--- src/rtl/fetch_unit.sv ---
// Instruction fetch stage: issues sequential word fetches to instruction memory,
// buffers in-order responses with their PCs, and hands them to decode.
// Redirects flush the buffer and drop responses that are still in flight.
module fetch_unit #(
    parameter logic [31:0] RESET_PC = 32'h0000_0000,
    parameter int          DEPTH    = 2
) (
    input  logic        clock,
    input  logic        reset,
    output logic        imem_req_valid,
    input  logic        imem_req_ready,
    output logic [31:0] imem_req_addr,
    input  logic        imem_resp_valid,
    input  logic [31:0] imem_resp_data,
    input  logic        redirect_valid,
    input  logic [31:0] redirect_pc,
    output logic        to_decode_valid,
    input  logic        to_decode_ready,
    output logic [31:0] to_decode_data,
    output logic [31:0] to_decode_pc,
    output logic        fetch_error
);

    localparam int              CW       = $clog2(DEPTH + 1);
    localparam int              PW       = (DEPTH > 1) ? $clog2(DEPTH) : 1;
    localparam logic [PW-1:0]   LAST_PTR = PW'(DEPTH - 1);
    localparam logic [CW:0]     CAP      = (CW + 1)'(DEPTH);
    localparam logic [CW-1:0]   FULL     = CW'(DEPTH);

    logic [31:0]   fetch_pc;
    logic [31:0]   resp_pc;
    logic [CW-1:0] outstanding;
    logic [CW-1:0] discard;
    logic [CW-1:0] count;
    logic          error;
    logic [PW-1:0] head;
    logic [PW-1:0] tail;
    logic [31:0]   mem_data [DEPTH];
    logic [31:0]   mem_pc   [DEPTH];

    logic          req_fire;
    logic          push;
    logic          pop;
    logic [CW:0]   in_use;
    logic [PW-1:0] head_next;
    logic [PW-1:0] tail_next;

    // Issue gating, buffer handshakes and pointer wrap, all derived from current state
    always_comb begin
        in_use          = {1'b0, outstanding} + {1'b0, count};
        imem_req_valid  = !reset && !error && !redirect_valid && (in_use < CAP);
        imem_req_addr   = fetch_pc;
        req_fire        = imem_req_valid && imem_req_ready;
        push            = !reset && !redirect_valid && imem_resp_valid && (discard == '0);
        to_decode_valid = (count != '0) && !redirect_valid;
        pop             = to_decode_valid && to_decode_ready;
        to_decode_data  = (count != '0) ? mem_data[head] : 32'h0;
        to_decode_pc    = (count != '0) ? mem_pc[head] : 32'h0;
        fetch_error     = error;
        head_next       = (head == LAST_PTR) ? '0 : head + PW'(1);
        tail_next       = (tail == LAST_PTR) ? '0 : tail + PW'(1);
    end

    // Control state: PCs, in-flight/discard counters, buffer occupancy and the sticky error
    always_ff @(posedge clock) begin
        if (reset) begin
            fetch_pc    <= RESET_PC;
            resp_pc     <= RESET_PC;
            outstanding <= '0;
            discard     <= '0;
            count       <= '0;
            error       <= 1'b0;
            head        <= '0;
            tail        <= '0;
        end else if (redirect_valid) begin
            fetch_pc    <= redirect_pc;
            resp_pc     <= redirect_pc;
            outstanding <= outstanding - CW'(imem_resp_valid);
            discard     <= outstanding - CW'(imem_resp_valid);
            count       <= '0;
            head        <= '0;
            tail        <= '0;
            if (redirect_pc[1:0] != 2'b00) begin
                error <= 1'b1;
            end
        end else begin
            if (req_fire) begin
                fetch_pc <= fetch_pc + 32'd4;
            end
            outstanding <= outstanding + CW'(req_fire) - CW'(imem_resp_valid);
            if (imem_resp_valid && (discard != '0)) begin
                discard <= discard - CW'(1);
            end
            if (push) begin
                resp_pc <= resp_pc + 32'd4;
                tail    <= tail_next;
            end
            if (pop) begin
                head <= head_next;
            end
            count <= count + CW'(push) - CW'(pop);
        end
    end

    // Buffer storage; contents are only visible while count is non-zero, so no reset needed
    always_ff @(posedge clock) begin
        if (push) begin
            mem_data[tail] <= imem_resp_data;
            mem_pc[tail]   <= resp_pc;
        end
    end

    // The issue cap guarantees a free slot for every response memory can legally return
    a_no_overflow : assert property (@(posedge clock) disable iff (reset)
        !(imem_resp_valid && (count == FULL)));

endmodule

--- config.mk ---
export PLATFORM = asap7
export DESIGN_NAME = fetch_unit
export DESIGN_NICKNAME = d
export VERILOG_FILES = /design/src/rtl/fetch_unit.sv
export SDC_FILE = /design/constraint.sdc
export NUM_CORES = 1
export LEC_CHECK = 0
export BUFFER_PORTS_ARGS = -buffer_cell BUFx2_ASAP7_75t_R
export CORE_ASPECT_RATIO = 0.8
export CORE_MARGIN = 2
export CORE_UTILIZATION = 60
export CORNER = BC
export CTS_CLUSTER_SIZE = 30
export DETAILED_ROUTE_END_ITERATION = 8
export GPL_TIMING_DRIVEN = 0
export PLACE_DENSITY = 0.85
export SETUP_SLACK_MARGIN = 50.0
export SYNTH_ARGS = -nofsm -noshare
export SYNTH_HDL_FRONTEND = slang
export SYNTH_SLANG_ARGS = --single-unit
--- constraint.sdc ---
# times in ps, capacitances in fF
create_clock -name clock -period 356 [get_ports clock]
set_clock_uncertainty 10 [all_clocks]
set_input_delay 35.6 -clock clock [delete_from_list [all_inputs] [get_ports clock]]
set_output_delay 35.6 -clock clock [all_outputs]
set_load 1 [all_outputs]
-- Word-level counts from Yosys, hierarchy flattened
Memories as Yosys holds them, arrays and structs flattened. A register that Yosys moved wholly into a read port is not among the register bits.
Index checks and enable logic that the tools add are counted.
- bits of input ports: 70
- output and inout bits: 99
- bits in registers: 73
- memories kept: 2
- bits in writable memories: 128
- logic and storage cells: 61
- $add $sub $neg: 11
- order comparisons: 1
- multiplexer cells: 17
- reduce and logical (&&, ||, !) cells: 22
- memory list (memory ; words ; width ; rd ports ; clocked after Yosys merged registers in ; wr ports ; line ; RTL):
    mem_data ; 2 ; 32 ; 1 ; 1 ; 1 ; 38 ; logic [31:0] mem_data [DEPTH];
    mem_pc ; 2 ; 32 ; 1 ; 1 ; 1 ; 39 ; logic [31:0] mem_pc [DEPTH];
- operators by type and width (kind ; number):
    $mux 32 ; 6
    $add 32x3->32 const B ; 2
    $reduce_bool 2->1 ; 6
    $logic_and 1x1->1 ; 10
    $mux 1 ; 8
    $mux 2 ; 3
    $sub 2x1->2 ; 3
    $add 2x1->2 ; 2
    $add 2x2->3 ; 1
    $logic_not 1->1 ; 3
    $lt 3x2->1 const B ; 1
    $add 1x1->1 const B ; 2
    $logic_not 2->1 ; 1
    $reduce_and 2->1 ; 1
    $reduce_or 2->1 ; 1
    $sub 2x1->2 const B ; 1

-- Logic depth before layout (Yosys ltp)
Gate-level depths: netlist (run 1).
- word-level depth: 8
- mapped depth: 8
- depth with buffers taken out: 5

-- Least setup slack after synthesis (run 1)
Ideal clock, no wire load.
- path type: reg2reg
- start point: reg resp_pc[4]
- end point: reg resp_pc[27]
- data arrival time: 213.5 ps
- buffers on the path: 1
- setup slack: 118.6 ps
- stages on the path, launching flop included: 7
- required time: 332.1 ps
- period minus slack after synthesis: 237.4 ps
- setup time: 13.9 ps
- cells stage by stage: DFFHQNx1 > OR5x2 > OR4x2 > BUFx6f > OR5x1 > AO21x1 > AOI21x1
- cells in the longest elaborated chain, start to end: 3
- ends and longest elaborated chain (item ; line ; RTL):
    start, declared ; 31 ; logic [31:0] resp_pc;
    start signal, assigned ; 77 ; resp_pc <= redirect_pc;
    start signal, assigned ; 95 ; resp_pc <= resp_pc + 32'd4;
    $add 32x3->32 ; 95 ;
    $mux 32 ; 94 ; if (push) begin
    $mux 32 ; 75 ; end else if (redirect_valid) begin
Every way passes these cells. The select of a mux whose other input is x is not followed.
A chain may end at the register's enable or synchronous reset.

-- Worst setup path after layout (run 1)
- start point: reg count[0]
- end point: out to_decode_pc[1]
- cells in the longest elaborated chain, start to end: 2
- ends and longest elaborated chain (item ; line ; RTL):
    start, declared ; 34 ; logic [CW-1:0] count;
    start signal, assigned ; 101 ; count <= count + CW'(push) - CW'(pop);
    $reduce_bool 2->1 ; 58 ; to_decode_pc = (count != '0) ? mem_pc[head] : 32'h0;
    $mux 32 ; 58 ;
    end, declared ; 20 ; output logic [31:0] to_decode_pc,
Every way passes these cells.

==> metrics.md, run 1 <==
| Metric | Value |
|---|---|
| Status | `finished, final reports clean` |
| DRT iter0 DRCs | `403` |
| Hold path cells | `4` |
| TritonCTS Buffers | `17` |
| Cell total after placement | `between 1000 and 1500` |
| Worst r2r path cells | `6` |
| Worst Min Path Start | `redirect_pc[3]` |
| Total Negative Setup Slacks | `0 ps` |
| Mapped Nets | `1227` |
| Area Overhead vs Synth | `23.2%` |
| Die width | `about 21 um` |
| Post-route ant nets | `0` |
| Core area | `about 240 um^2` |
| Diode count | `0` |
| Xor and xnor area share after synthesis | `0.0176` |
| Final cell count without fillers | `approximately 1600` |
| Seq/Total Area, Yosys | `0.399` |
| Post-Synthesis Cells | `between 1000 and 1500` |
| Post-route clock period utilization | `0.788` |
| CTS tree | `built` |
| Overall Global Routing Usage | `0.118` |
| Top-area cell type share of the netlist area | `0.399` |
| Share of layout cells above drive strength 1 | `0.461` |
| Detailed-route via count | `12500` |
| Adder-cell share of the synthesized area | `0` |
| CP required | `~310 ps` |
| Post-Syn Area | `146 um^2` |
| Dominant cells by area after synthesis | `DFFHQNx1, NAND2x1, OA211x2` |
| Largest net degree at the start of global routing | `22` |
| Main combinational cell family by area after synthesis | `compound AO/OA/AOI/OAI gates` |
| Drt pass-1 iters | `4` |
| Die Area | `slightly below 400 um^2` |
| Worst-path clk slew | `15 ps` |
| Post-DR wirelength/cell | `roughly 2.4 um` |
| Worst Path Max Fanout | `10` |
| DRC | `0` |
| Worst hold endpoint | `imem_req_addr[3]` |
| Compound-Gate Fraction of Synth Area | `0.257` |
| I/O Buffers | `roughly 170` |
| Max-slew violations | `0` |
| Power Dens Cells | `approximately 13000 mW/mm^2` |
| Max-Slew Margin vs Limit | `0.783` |
| Simple-Gate Fraction of Synth Area | `0.243` |
| Row count | `51` |
| Flops & latches, synth | `200` |
| Ports | `around 170` |
| WP data arrival | `between 200 and 250 ps` |
| Unique masters post-synth | `32` |
| Vias in the first global route | `roughly 11000` |
| Peak supply drop | `roughly 0.0051 V` |
| Hold_ws | `between 1 and 1.5 ps` |
| Critical path capture point type | `primary output` |
| Slew @ Worst Pin | `between 60 and 70 ps` |
| Post-synth top area cell | `DFFHQNx1` |
| Die Ht | `18.0 um` |
| Total length of routed wires | `around 3900 um` |
| Clock sinks | `200` |
| CTS max path bufs | `2` |
| Origin of the worst setup path | `count[0]` |
| Setup bufs post-CTS | `0` |
| Worst hold-check path type | `input pin to register` |
| Setup-failing EPs final | `0` |
| Yosys Warn Count | `1` |
| Syn avg cell area | `approximately 0.13 um^2` |
| Grt total ovfl | `0` |
| Leakage | `~120 nW` |
| H-Tree Depth | `4` |
| RR Startpoint | `resp_pc[4]` |
| Reg2Reg Setup Slack | `~100 ps` |
| Power Total | `approximately 2.3 mW` |
| Startpoint type of the worst setup path | `register` |
| Fin nets | `approximately 1600` |
| Final Wtd Congestion | `approximately 0.6` |
| Post-CTS sizing | `0` |
| Fin. Hold Viols | `0` |
| RSZ-0062 raised after global routing | `false` |
| First-pass GRT wire length | `5920 um` |
| Detailed Place HPWL | `2720 um` |
| Clk root buf | `BUFx4` |
| Worst-Skew Late Latency | `between 60 and 70 ps` |
| Highest clock rate | `3570 MHz` |
| Critical path type | `register to primary output` |
| Initial Util | `0.610` |
| Number of max-cap violations | `0` |
| Worst reg2reg endpoint | `resp_pc[27]` |
| Vias per cell | `7.75` |
| Min Clock Period, post-route | `about 280 ps` |
-- layer usage --
metal | up-vias | part of all wire | wire length (um) | global-route usage
M1 | 4665 | - | - | -
M2 | 6569 | 0.36 | 1410 | 0.283
M3 | 1117 | 0.45 | 1760 | 0.223
M5 | 4 | 0.036 | 141 | 0.0263
M6 | 0 | 0.00051 | 2 | 0
M7 | - | 0 | 0 | 0
M4 | 154 | 0.15 | 580 | 0.0449
-- what timing repair did --
item	in CTS	in global routing
hold buffers	153	5
hold endpoints to repair	128	5
endpoints found under the setup margin	0	0
-- cell usage in the layout (no fill, tap or decap), types with 2 or more instances in the layout --
| cell | n |
|---|---|
| OA211x2 | 82 |
| OR3x1 | 41 |
| NOR2x1 | 57 |
| INVx1 | 118 |
| AO32x1 | 14 |
| OR4x1 | 32 |
| AOI21x1 | 41 |
| XNOR2x2 | 10 |
| CKINVDCx6p67 | 3 |
| OR5x2 | 2 |
| AOI211x1 | 7 |
| OR5x1 | 12 |
| OR2x2 | 17 |
| CKINVDCx8 | 4 |
| XOR2x2 | 6 |
| BUFx3 | 5 |
| AO22x1 | 5 |
| AND2x2 | 47 |
| NAND2x1 | 126 |
| DFFHQNx1 | 200 |
| BUFx10 | 16 |
| AND5x1 | 6 |
| AO221x1 | 9 |
| OA21x2 | 83 |
| AO21x1 | 82 |
| BUFx2 | 410 |
| AND4x1 | 5 |
| OAI21x1 | 17 |
| INVx5 | 4 |
| AND3x1 | 34 |
| OA31x2 | 2 |
| NOR3x1 | 7 |
-- kinds of logic after synthesis --
group | count (synthesis)
simple gates | 387
compound gates | 344
buf+inv | 210
flops | 200
xor+xnor | 16
-- worst max-delay path, cell delays in order (launching register included) --
cell and delay (ps):
DFFHQNx1 37, BUFx2 24, NAND2x1 28, BUFx2 31, OA211x2 30, BUFx2 16
-- worst max path at each step --
stage | endpoint | slack, ps | cells past startpoint
after floorplan | resp_pc[27] | 119 | 6
after global placement | mem_data[0][23] | 95 | 8
after detailed placement | mem_data[0][29] | 95 | 8
after CTS | to_decode_pc[3] | 79 | 5
after global routing | to_decode_pc[9] | 68 | 5
final | to_decode_pc[1] | 76 | 5
-- cells in the mapped netlist, drive strengths merged --
cell type,count
AND2,47
AND3,34
AND4,5
AND5,6
AO21,82
AO22,5
AO221,9
AO32,14
AOI21,41
AOI211,7
AOI22,1
AOI221,1
BUF,92
DFFHQN,200
INV,118
NAND2,126
NOR2,57
NOR3,7
OA21,83
OA211,82
OA31,2
OAI21,17
OR2,17
OR3,41
OR4,33
OR5,14
XNOR2,10
XOR2,6
-- power breakdown --
group,switching [mW],leakage [nW],internal [mW],total (mW)
Sequential,0.108,31.8,1.05,1.16
Clock,0.396,4.98,0.313,0.709
Combinational,0.199,79.0,0.275,0.474
-- final cells by class --
type | count | area, um^2
plain buffers | 92 | 6.85
clock buffers | 17 | 3.37
clock inverters | 15 | 3.91
fillers | 1142 | 59.5
inverters | 118 | 5.16
multi-input cells | 747 | 75.7
flip-flops and latches | 200 | 58.3
well taps | 102 | 2.97
repair buffers | 324 | 23.6
-- flip-flops by register name, indices dropped and copies added, names as in the netlist, named ones only --
| name | cells |
|---|---|
| fetch_error | 1 |
| head | 1 |
| resp_pc | 31 |
| outstanding | 2 |
| mem_data | 64 |
| imem_req_addr | 31 |
| count | 2 |
| mem_pc | 64 |
| tail | 1 |
| discard | 2 |
-- per-stage QoR --
stage | util | instance area (um^2) | worst slack, ps
after floorplan | - | 146 | 119
after global placement | 0.673 | 161 | 95.5
after detailed placement | 0.673 | 161 | 95.0
after CTS | 0.750 | 180 | 78.8
after global routing | 0.751 | 180 | 68.2
final | 0.751 | 180 | 75.6
Power figures use the tool's default switching activity.
==> inputs of run 2 (changes only) <==
Settings changed: CORE_UTILIZATION 60 to 58, PLACE_DENSITY 0.85 to 0.82.
Clock period 356 ps to 280 ps, I/O delays scaled along.
==> run 2 against run 1 <==
Net effect: count of clock-buffer cells in the layout is 4 higher; non-clock buffer count grew 61; utilization rose by 2.5 points.
==> metrics.md, run 2 (same netlist as run 1, synthesis figures left out) <==
| Metric | Value |
|---|---|
| Worst Path Max Fanout | `10 (unchanged)` |
| Vias in the first global route | `11600 (was 11200)` |
| Post-route clock period utilization | `0.881` |
| Max-Slew Margin vs Limit | `0.813 (was 0.783)` |
| Critical path capture point type | `primary output (unchanged)` |
| Die Ht | `18.2 um (was 18.0 um)` |
| Pint | `2.20 mW (was 1.64 mW)` |
| Diode count | `0 (unchanged)` |
| Biggest regs | `mem_data (64), mem_pc (64) (unchanged)` |
| WP buf/inv | `3 (unchanged)` |
| Slew @ Worst Pin | `59.8 ps (was 69.6 ps)` |
| Total Negative Setup Slacks | `0 ps (unchanged)` |
| Power Dens Cells | `16200 mW/mm^2 (was 13000 mW/mm^2)` |
| Crit-path cells | `BUFx6f > NAND2x2 > BUFx6f > OA211x2 > BUFx3 (was BUFx2 > NAND2x1 > BUFx2 > OA211x2 > BUFx2)` |
| Die width | `21.7 um (was 21.4 um)` |
| Cell mode on critical path | `BUFx6f (was BUFx2)` |
| Commonest cells after routing, fill and taps aside | `BUFx2, DFFHQNx1, NAND2x1, INVx1, OA21x2 (unchanged)` |
| Drt pass-1 iters | `4 (unchanged)` |
| Overall Global Routing Usage | `0.123 (was 0.118)` |
| Initial Util | `0.601 (was 0.610)` |
| Placed Area | `161 um^2 (about the same)` |
| Largest net degree at the start of global routing | `20 (was 22)` |
| CTS max path bufs | `2 (unchanged)` |
| Row count | `51 (unchanged)` |
| Highest clock rate | `slightly above 4000 MHz` |
| H-Tree Depth | `4 (unchanged)` |
| Min Clock Period, post-route | `about 250 ps` |
| Critical path type | `register to primary output (unchanged)` |
| Largest stage delay, worst path | `42 ps (was 37 ps)` |
| Hold_ws | `1.75 ps (was 1.10 ps)` |
| DRT iter0 DRCs | `289 (was 403)` |
| CP required | `242 ps (was 310 ps)` |
| Finished Core Util | `0.776 (was 0.751)` |
| Wire length on M4 | `684 um (was 580 um)` |
| Ports | `169 (unchanged)` |
| Worst-Skew Late Latency | `65 ps (was 66 ps)` |
| Clk root buf | `BUFx4 (unchanged)` |
| Detailed-route via count | `12900 (was 12500)` |
| Top delay family on crit path | `buffers and inverters (unchanged)` |
| TritonCTS Buffers | `17 (unchanged)` |
| Grt total ovfl | `0 (unchanged)` |
| Fin. Hold Viols | `0 (unchanged)` |
| Setup-failing EPs final | `0 (unchanged)` |
| Die Area | `395 um^2 (was 385 um^2)` |
| WP data arrival | `209 ps (was 235 ps)` |
| DRT M2 WL | `1410 um (about the same)` |
| Worst-path clk slew | `17 ps (was 15 ps)` |
| Area Overhead vs Synth | `29.2% (was 23.2%)` |
| Peak supply drop | `0.00798 V (was 0.00511 V)` |
| RSZ-0062 raised after global routing | `true (was false)` |
| Status | `finished, final reports clean (unchanged)` |
| Post-DR wirelength/cell | `2.49 um (was 2.41 um)` |
| Startpoint type of the worst setup path | `register (unchanged)` |
| Vias per cell | `7.71 (was 7.75)` |
| Clock power frac | `0.315 (was 0.302)` |
| Comb pwr share | `0.203 (was 0.202)` |
| Fin nets | `1633 (was 1570)` |
| Number of max-cap violations | `0 (unchanged)` |
| Leakage | `131 nW (was 116 nW)` |
| Most common cell after layout, fill and taps aside | `BUFx2 (unchanged)` |
| DR WL M3 | `1930 um (was 1760 um)` |
| Crit-path slowest cell | `DFFHQNx1 (unchanged)` |
| Post-route ant nets | `0 (unchanged)` |
| Max-slew violations | `0 (unchanged)` |
| Core area | `243 um^2 (was 239 um^2)` |
| CTS tree | `built (unchanged)` |
| Final Wtd Congestion | `0.590 (was 0.600)` |
| Sw power | `0.865 mW (was 0.703 mW)` |
| Detailed Place HPWL | `2800 um (was 2720 um)` |
| First-pass GRT wire length | `6250 um (was 5920 um)` |
| I/O Buffers | `166 (unchanged)` |
| Worst hold-check path type | `input pin to register (unchanged)` |
| DRC | `0 (unchanged)` |
| Share of layout cells above drive strength 1 | `0.496 (was 0.461)` |
| Sequential Power Share | `0.482 (was 0.495)` |
| Final instance area | `189 um^2 (was 180 um^2)` |
| Clock sinks | `200 (unchanged)` |
| Switching share of power | `0.282 (was 0.300)` |
| Total length of routed wires | `4180 um (was 3890 um)` |
[run 2: layer usage]
layer,vias up,global-route usage,share of wire
M7,-,0,0
M6,0,0,0.0014
M5,6,0.0266,0.037
M4,150,0.0538,0.16
M3,1197,0.240,0.46
M2,6786,0.278,0.34
M1,4793,-,-
[run 2: worst register-to-register path, delay by kind of cell, from the launching register on]
| family | cells | stage delay, ps |
|---|---|---|
| AOI/OAI and AO/OA | 2 | 25 |
| buffers and inverters | 5 | 78 |
| DFF | 1 | 42 |
| and+or+nand+nor | 2 | 70 |
[run 2: power groups by stage]
stage	sequential, mW	combinational [mW]	clock (mW)
floorplan	1.50	0.414	0
global placement	1.51	0.495	0
detailed placement	1.51	0.501	0
CTS	1.47	0.599	0.962
global route	1.48	0.644	0.993
finish	1.48	0.621	0.966
[run 2: worst paths after layout]
check                           slack (ps)  depth (start not counted)                 end                from
worst max-delay path                    33                          5  to_decode_data[12]            count[1]
worst min-delay path                     2                          5     mem_data[0][19]  imem_resp_data[19]
worst max register to register          46                          9   imem_req_addr[25]            count[1]
worst min register to register          28                          1       mem_pc[0][31]       mem_pc[0][31]
[run 2: timing repair]
item                       4_1_cts  5_1_grt
cloned                           9        1
hold endpoints to repair       130        7
resized for setup              106       27
setup endpoints to repair       78      118
pin swaps                        8        9
hold buffers                   180        6
setup buffers                   13       12
[run 2: layout make-up]
| type | count | area (um^2) |
|---|---|---|
| Multi-Input combinational cell | 749 | 76.4 |
| Sequential cell | 200 | 58.5 |
| Fill cell | 1092 | 54.5 |
| Timing Repair Buffer | 385 | 29.4 |
| Buffer | 92 | 9.36 |
| Inverter | 118 | 5.16 |
| Clock buffer | 21 | 4.55 |
| Tap cell | 102 | 2.97 |
| Clock inverter | 11 | 2.38 |
[run 2: through the flow]
| stage | std cells | setup slack [ps] | power, mW |
|---|---|---|---|
| after floorplan | 1157 | 48.6 | 1.91 |
| after global placement | 1425 | 27.1 | 2.00 |
| after detailed placement | 1425 | 23.9 | 2.01 |
| after CTS | 1659 | 38.7 | 3.03 |
| after global routing | 1678 | 28.4 | 3.12 |
| final | 1678 | 33.2 | 3.06 |
==> inputs of run 3 (changes only) <==
Clock period 280 ps to 240 ps, I/O delays scaled along.
==> run 3 against run 2 <==
Net effect: the run now ends with negative setup slack unresolved; global-route usage increased by 1.6 points; clock power increased by 19%; largest power group unchanged; via count increased by 16%; largest cell class unchanged.
==> metrics.md, run 3 (same netlist as run 1, synthesis figures left out) <==
| Metric | Value |
|---|---|
| Startpoint type of the worst setup path | `register (unchanged)` |
| Post-route ant nets | `0 (unchanged)` |
| Highest clock rate | `a little over 4000 MHz` |
| WP data arrival | `211 ps (was 209 ps)` |
| Vias per cell | `8.35 (was 7.71)` |
| Max-slew violations | `0 (unchanged)` |
| DRC | `0 (unchanged)` |
| Row count | `51 (unchanged)` |
| H-Tree Depth | `4 (unchanged)` |
| Die width | `21.7 um (unchanged)` |
| Final cell count without fillers | `1803 (was 1678)` |
| Setup-failing EPs final | `43 (was 0)` |
| Most common cell after layout, fill and taps aside | `BUFx2 (unchanged)` |
| Peak supply drop | `0.00735 V (was 0.00798 V)` |
| I/O Buffers | `166 (unchanged)` |
| Overall Global Routing Usage | `0.139 (was 0.123)` |
| Post-DR wirelength/cell | `3.05 um (was 2.49 um)` |
| Clk root buf | `BUFx4 (unchanged)` |
| Pre-CTS worst setup slack | `-5.41 ps (was 23.9 ps)` |
| Slew @ Worst Pin | `59.5 ps (was 59.8 ps)` |
| Area Overhead vs Synth | `44.1% (was 29.2%)` |
| Power Dens Cells | `17500 mW/mm^2 (was 16200 mW/mm^2)` |
| Ports | `169 (unchanged)` |
| Initial Util | `0.601 (unchanged)` |
| Die Ht | `18.2 um (unchanged)` |
| Failing checks | `negative setup slack` |
| Share of layout cells above drive strength 1 | `0.557 (was 0.496)` |
| Max-Slew Margin vs Limit | `0.814 (was 0.813)` |
| Worst-path clk slew | `18 ps (was 17 ps)` |
| CTS max path bufs | `2 (unchanged)` |
| CTS tree | `built (unchanged)` |
| Critical path capture point type | `primary output (unchanged)` |
| Worst-Skew Late Latency | `66 ps (was 65 ps)` |
| Fin. Hold Viols | `0 (unchanged)` |
| Critical path type | `register to primary output (unchanged)` |
| Detailed Place HPWL | `2800 um (about the same)` |
| Commonest cells after routing, fill and taps aside | `BUFx2, DFFHQNx1, BUFx3, INVx1, NAND2x1 (was BUFx2, DFFHQNx1, NAND2x1, INVx1, OA21x2)` |
| Worst hold-check path type | `input pin to register (unchanged)` |
| DRT iter0 DRCs | `410 (was 289)` |
| Total length of routed wires | `5500 um (was 4180 um)` |
| Cell total after placement | `1425 (unchanged)` |
| Post-route clock period utilization | `1.02` |
| Largest net degree at the start of global routing | `22 (was 20)` |
| Finished Core Util | `0.865 (was 0.776)` |
| Fin nets | `1758 (was 1633)` |
| TritonCTS Buffers | `17 (unchanged)` |
| Drt pass-1 iters | `4 (unchanged)` |
| Status | `complete, but fails checks (was finished, final reports clean)` |
| Detailed-route via count | `15100 (was 12900)` |
| First-pass GRT wire length | `7010 um (was 6250 um)` |
| Final Wtd Congestion | `0.587 (was 0.590)` |
| RSZ-0062 raised after global routing | `true (unchanged)` |
| Min Clock Period, post-route | `~240 ps` |
| Worst Path Max Fanout | `6 (was 10)` |
| Core area | `243 um^2 (unchanged)` |
| Diode count | `0 (unchanged)` |
| CP required | `206 ps (was 242 ps)` |
| Grt total ovfl | `0 (unchanged)` |
| Die Area | `395 um^2 (unchanged)` |
| Vias in the first global route | `12700 (was 11600)` |
| Slack of the critical path | `-4.87 ps (was 33.2 ps)` |
| Leakage | `161 nW (was 131 nW)` |
| Number of max-cap violations | `0 (unchanged)` |
| Clock sinks | `200 (unchanged)` |
| Hold_ws | `1.41 ps (was 1.75 ps)` |
| Biggest regs | `mem_data (64), mem_pc (64) (unchanged)` |
[run 3: cell count changes in the layout (fill, tap and decap cells not counted), sizes merged]
cell	before	now
INV	124	121
BUF	498	622
CKINVDC	5	10
NAND2	128	127
[run 3: repair_timing]
item,CTS,global route
endpoints found under the hold margin,133,1
hold buffers,221,1
cloned,12,13
pin swaps,63,80
setup buffers,81,18
endpoints found under the setup margin,234,255
gates resized for setup,163,182
[run 3: stage by stage]
| step | power (mW) | setup TNS [ps] | area [um^2] |
|---|---|---|---|
| after floorplan | 2.23 | 0 | 147 |
| after global placement | 2.34 | -7.56 | 162 |
| after detailed placement | 2.35 | -8.08 | 162 |
| after CTS | 3.56 | 0 | 200 |
| after global routing | 3.73 | -350 | 210 |
| final | 3.68 | -67.0 | 210 |
[run 3: power by group]
group	switching, mW	internal (mW)
sequential	0.164	1.56
clock	0.610	0.544
combinational	0.356	0.445
[run 3: area by class of cell]
cell class / count / area [um^2]
Clock inverter: 13 / 3.86
Buffer: 92 / 12.7
Multi-Input combinational cell: 748 / 80.4
Clock buffer: 19 / 4.04
Sequential cell: 200 / 58.6
Fill cell: 778 / 32.7
Timing Repair Buffer: 511 / 42.6
Inverter: 118 / 5.21
Tap cell: 102 / 2.97
[run 3: layer usage]
layer	vias to the layer above	part of all wire	GRT usage	wire [um]
M7	-	0.0015	0.00233	8
M6	4	0.00073	0.000152	4
M5	14	0.053	0.0349	292
M4	346	0.18	0.0583	979
M3	1886	0.48	0.283	2660
M2	7760	0.28	0.296	1560
M1	5040	-	-	-
[run 3: critical path: stages (launching register included)]
cell and delay, ps:
DFFHQNx1 46, BUFx3 18, BUFx6f 15, BUFx6f 15
NAND2x1 7, OA211x2 28, BUFx3 14
[run 3: path summary, 6_finish.rpt]
path                         from                 to  slack (ps)  cells past startpoint
setup / recovery         register   to_decode_pc[11]          -5                      6
hold / removal    redirect_pc[21]  imem_req_addr[21]           1                      5
setup reg to reg       resp_pc[3]        resp_pc[26]           6                      7
hold reg to reg     mem_pc[0][30]      mem_pc[0][30]          28                      1
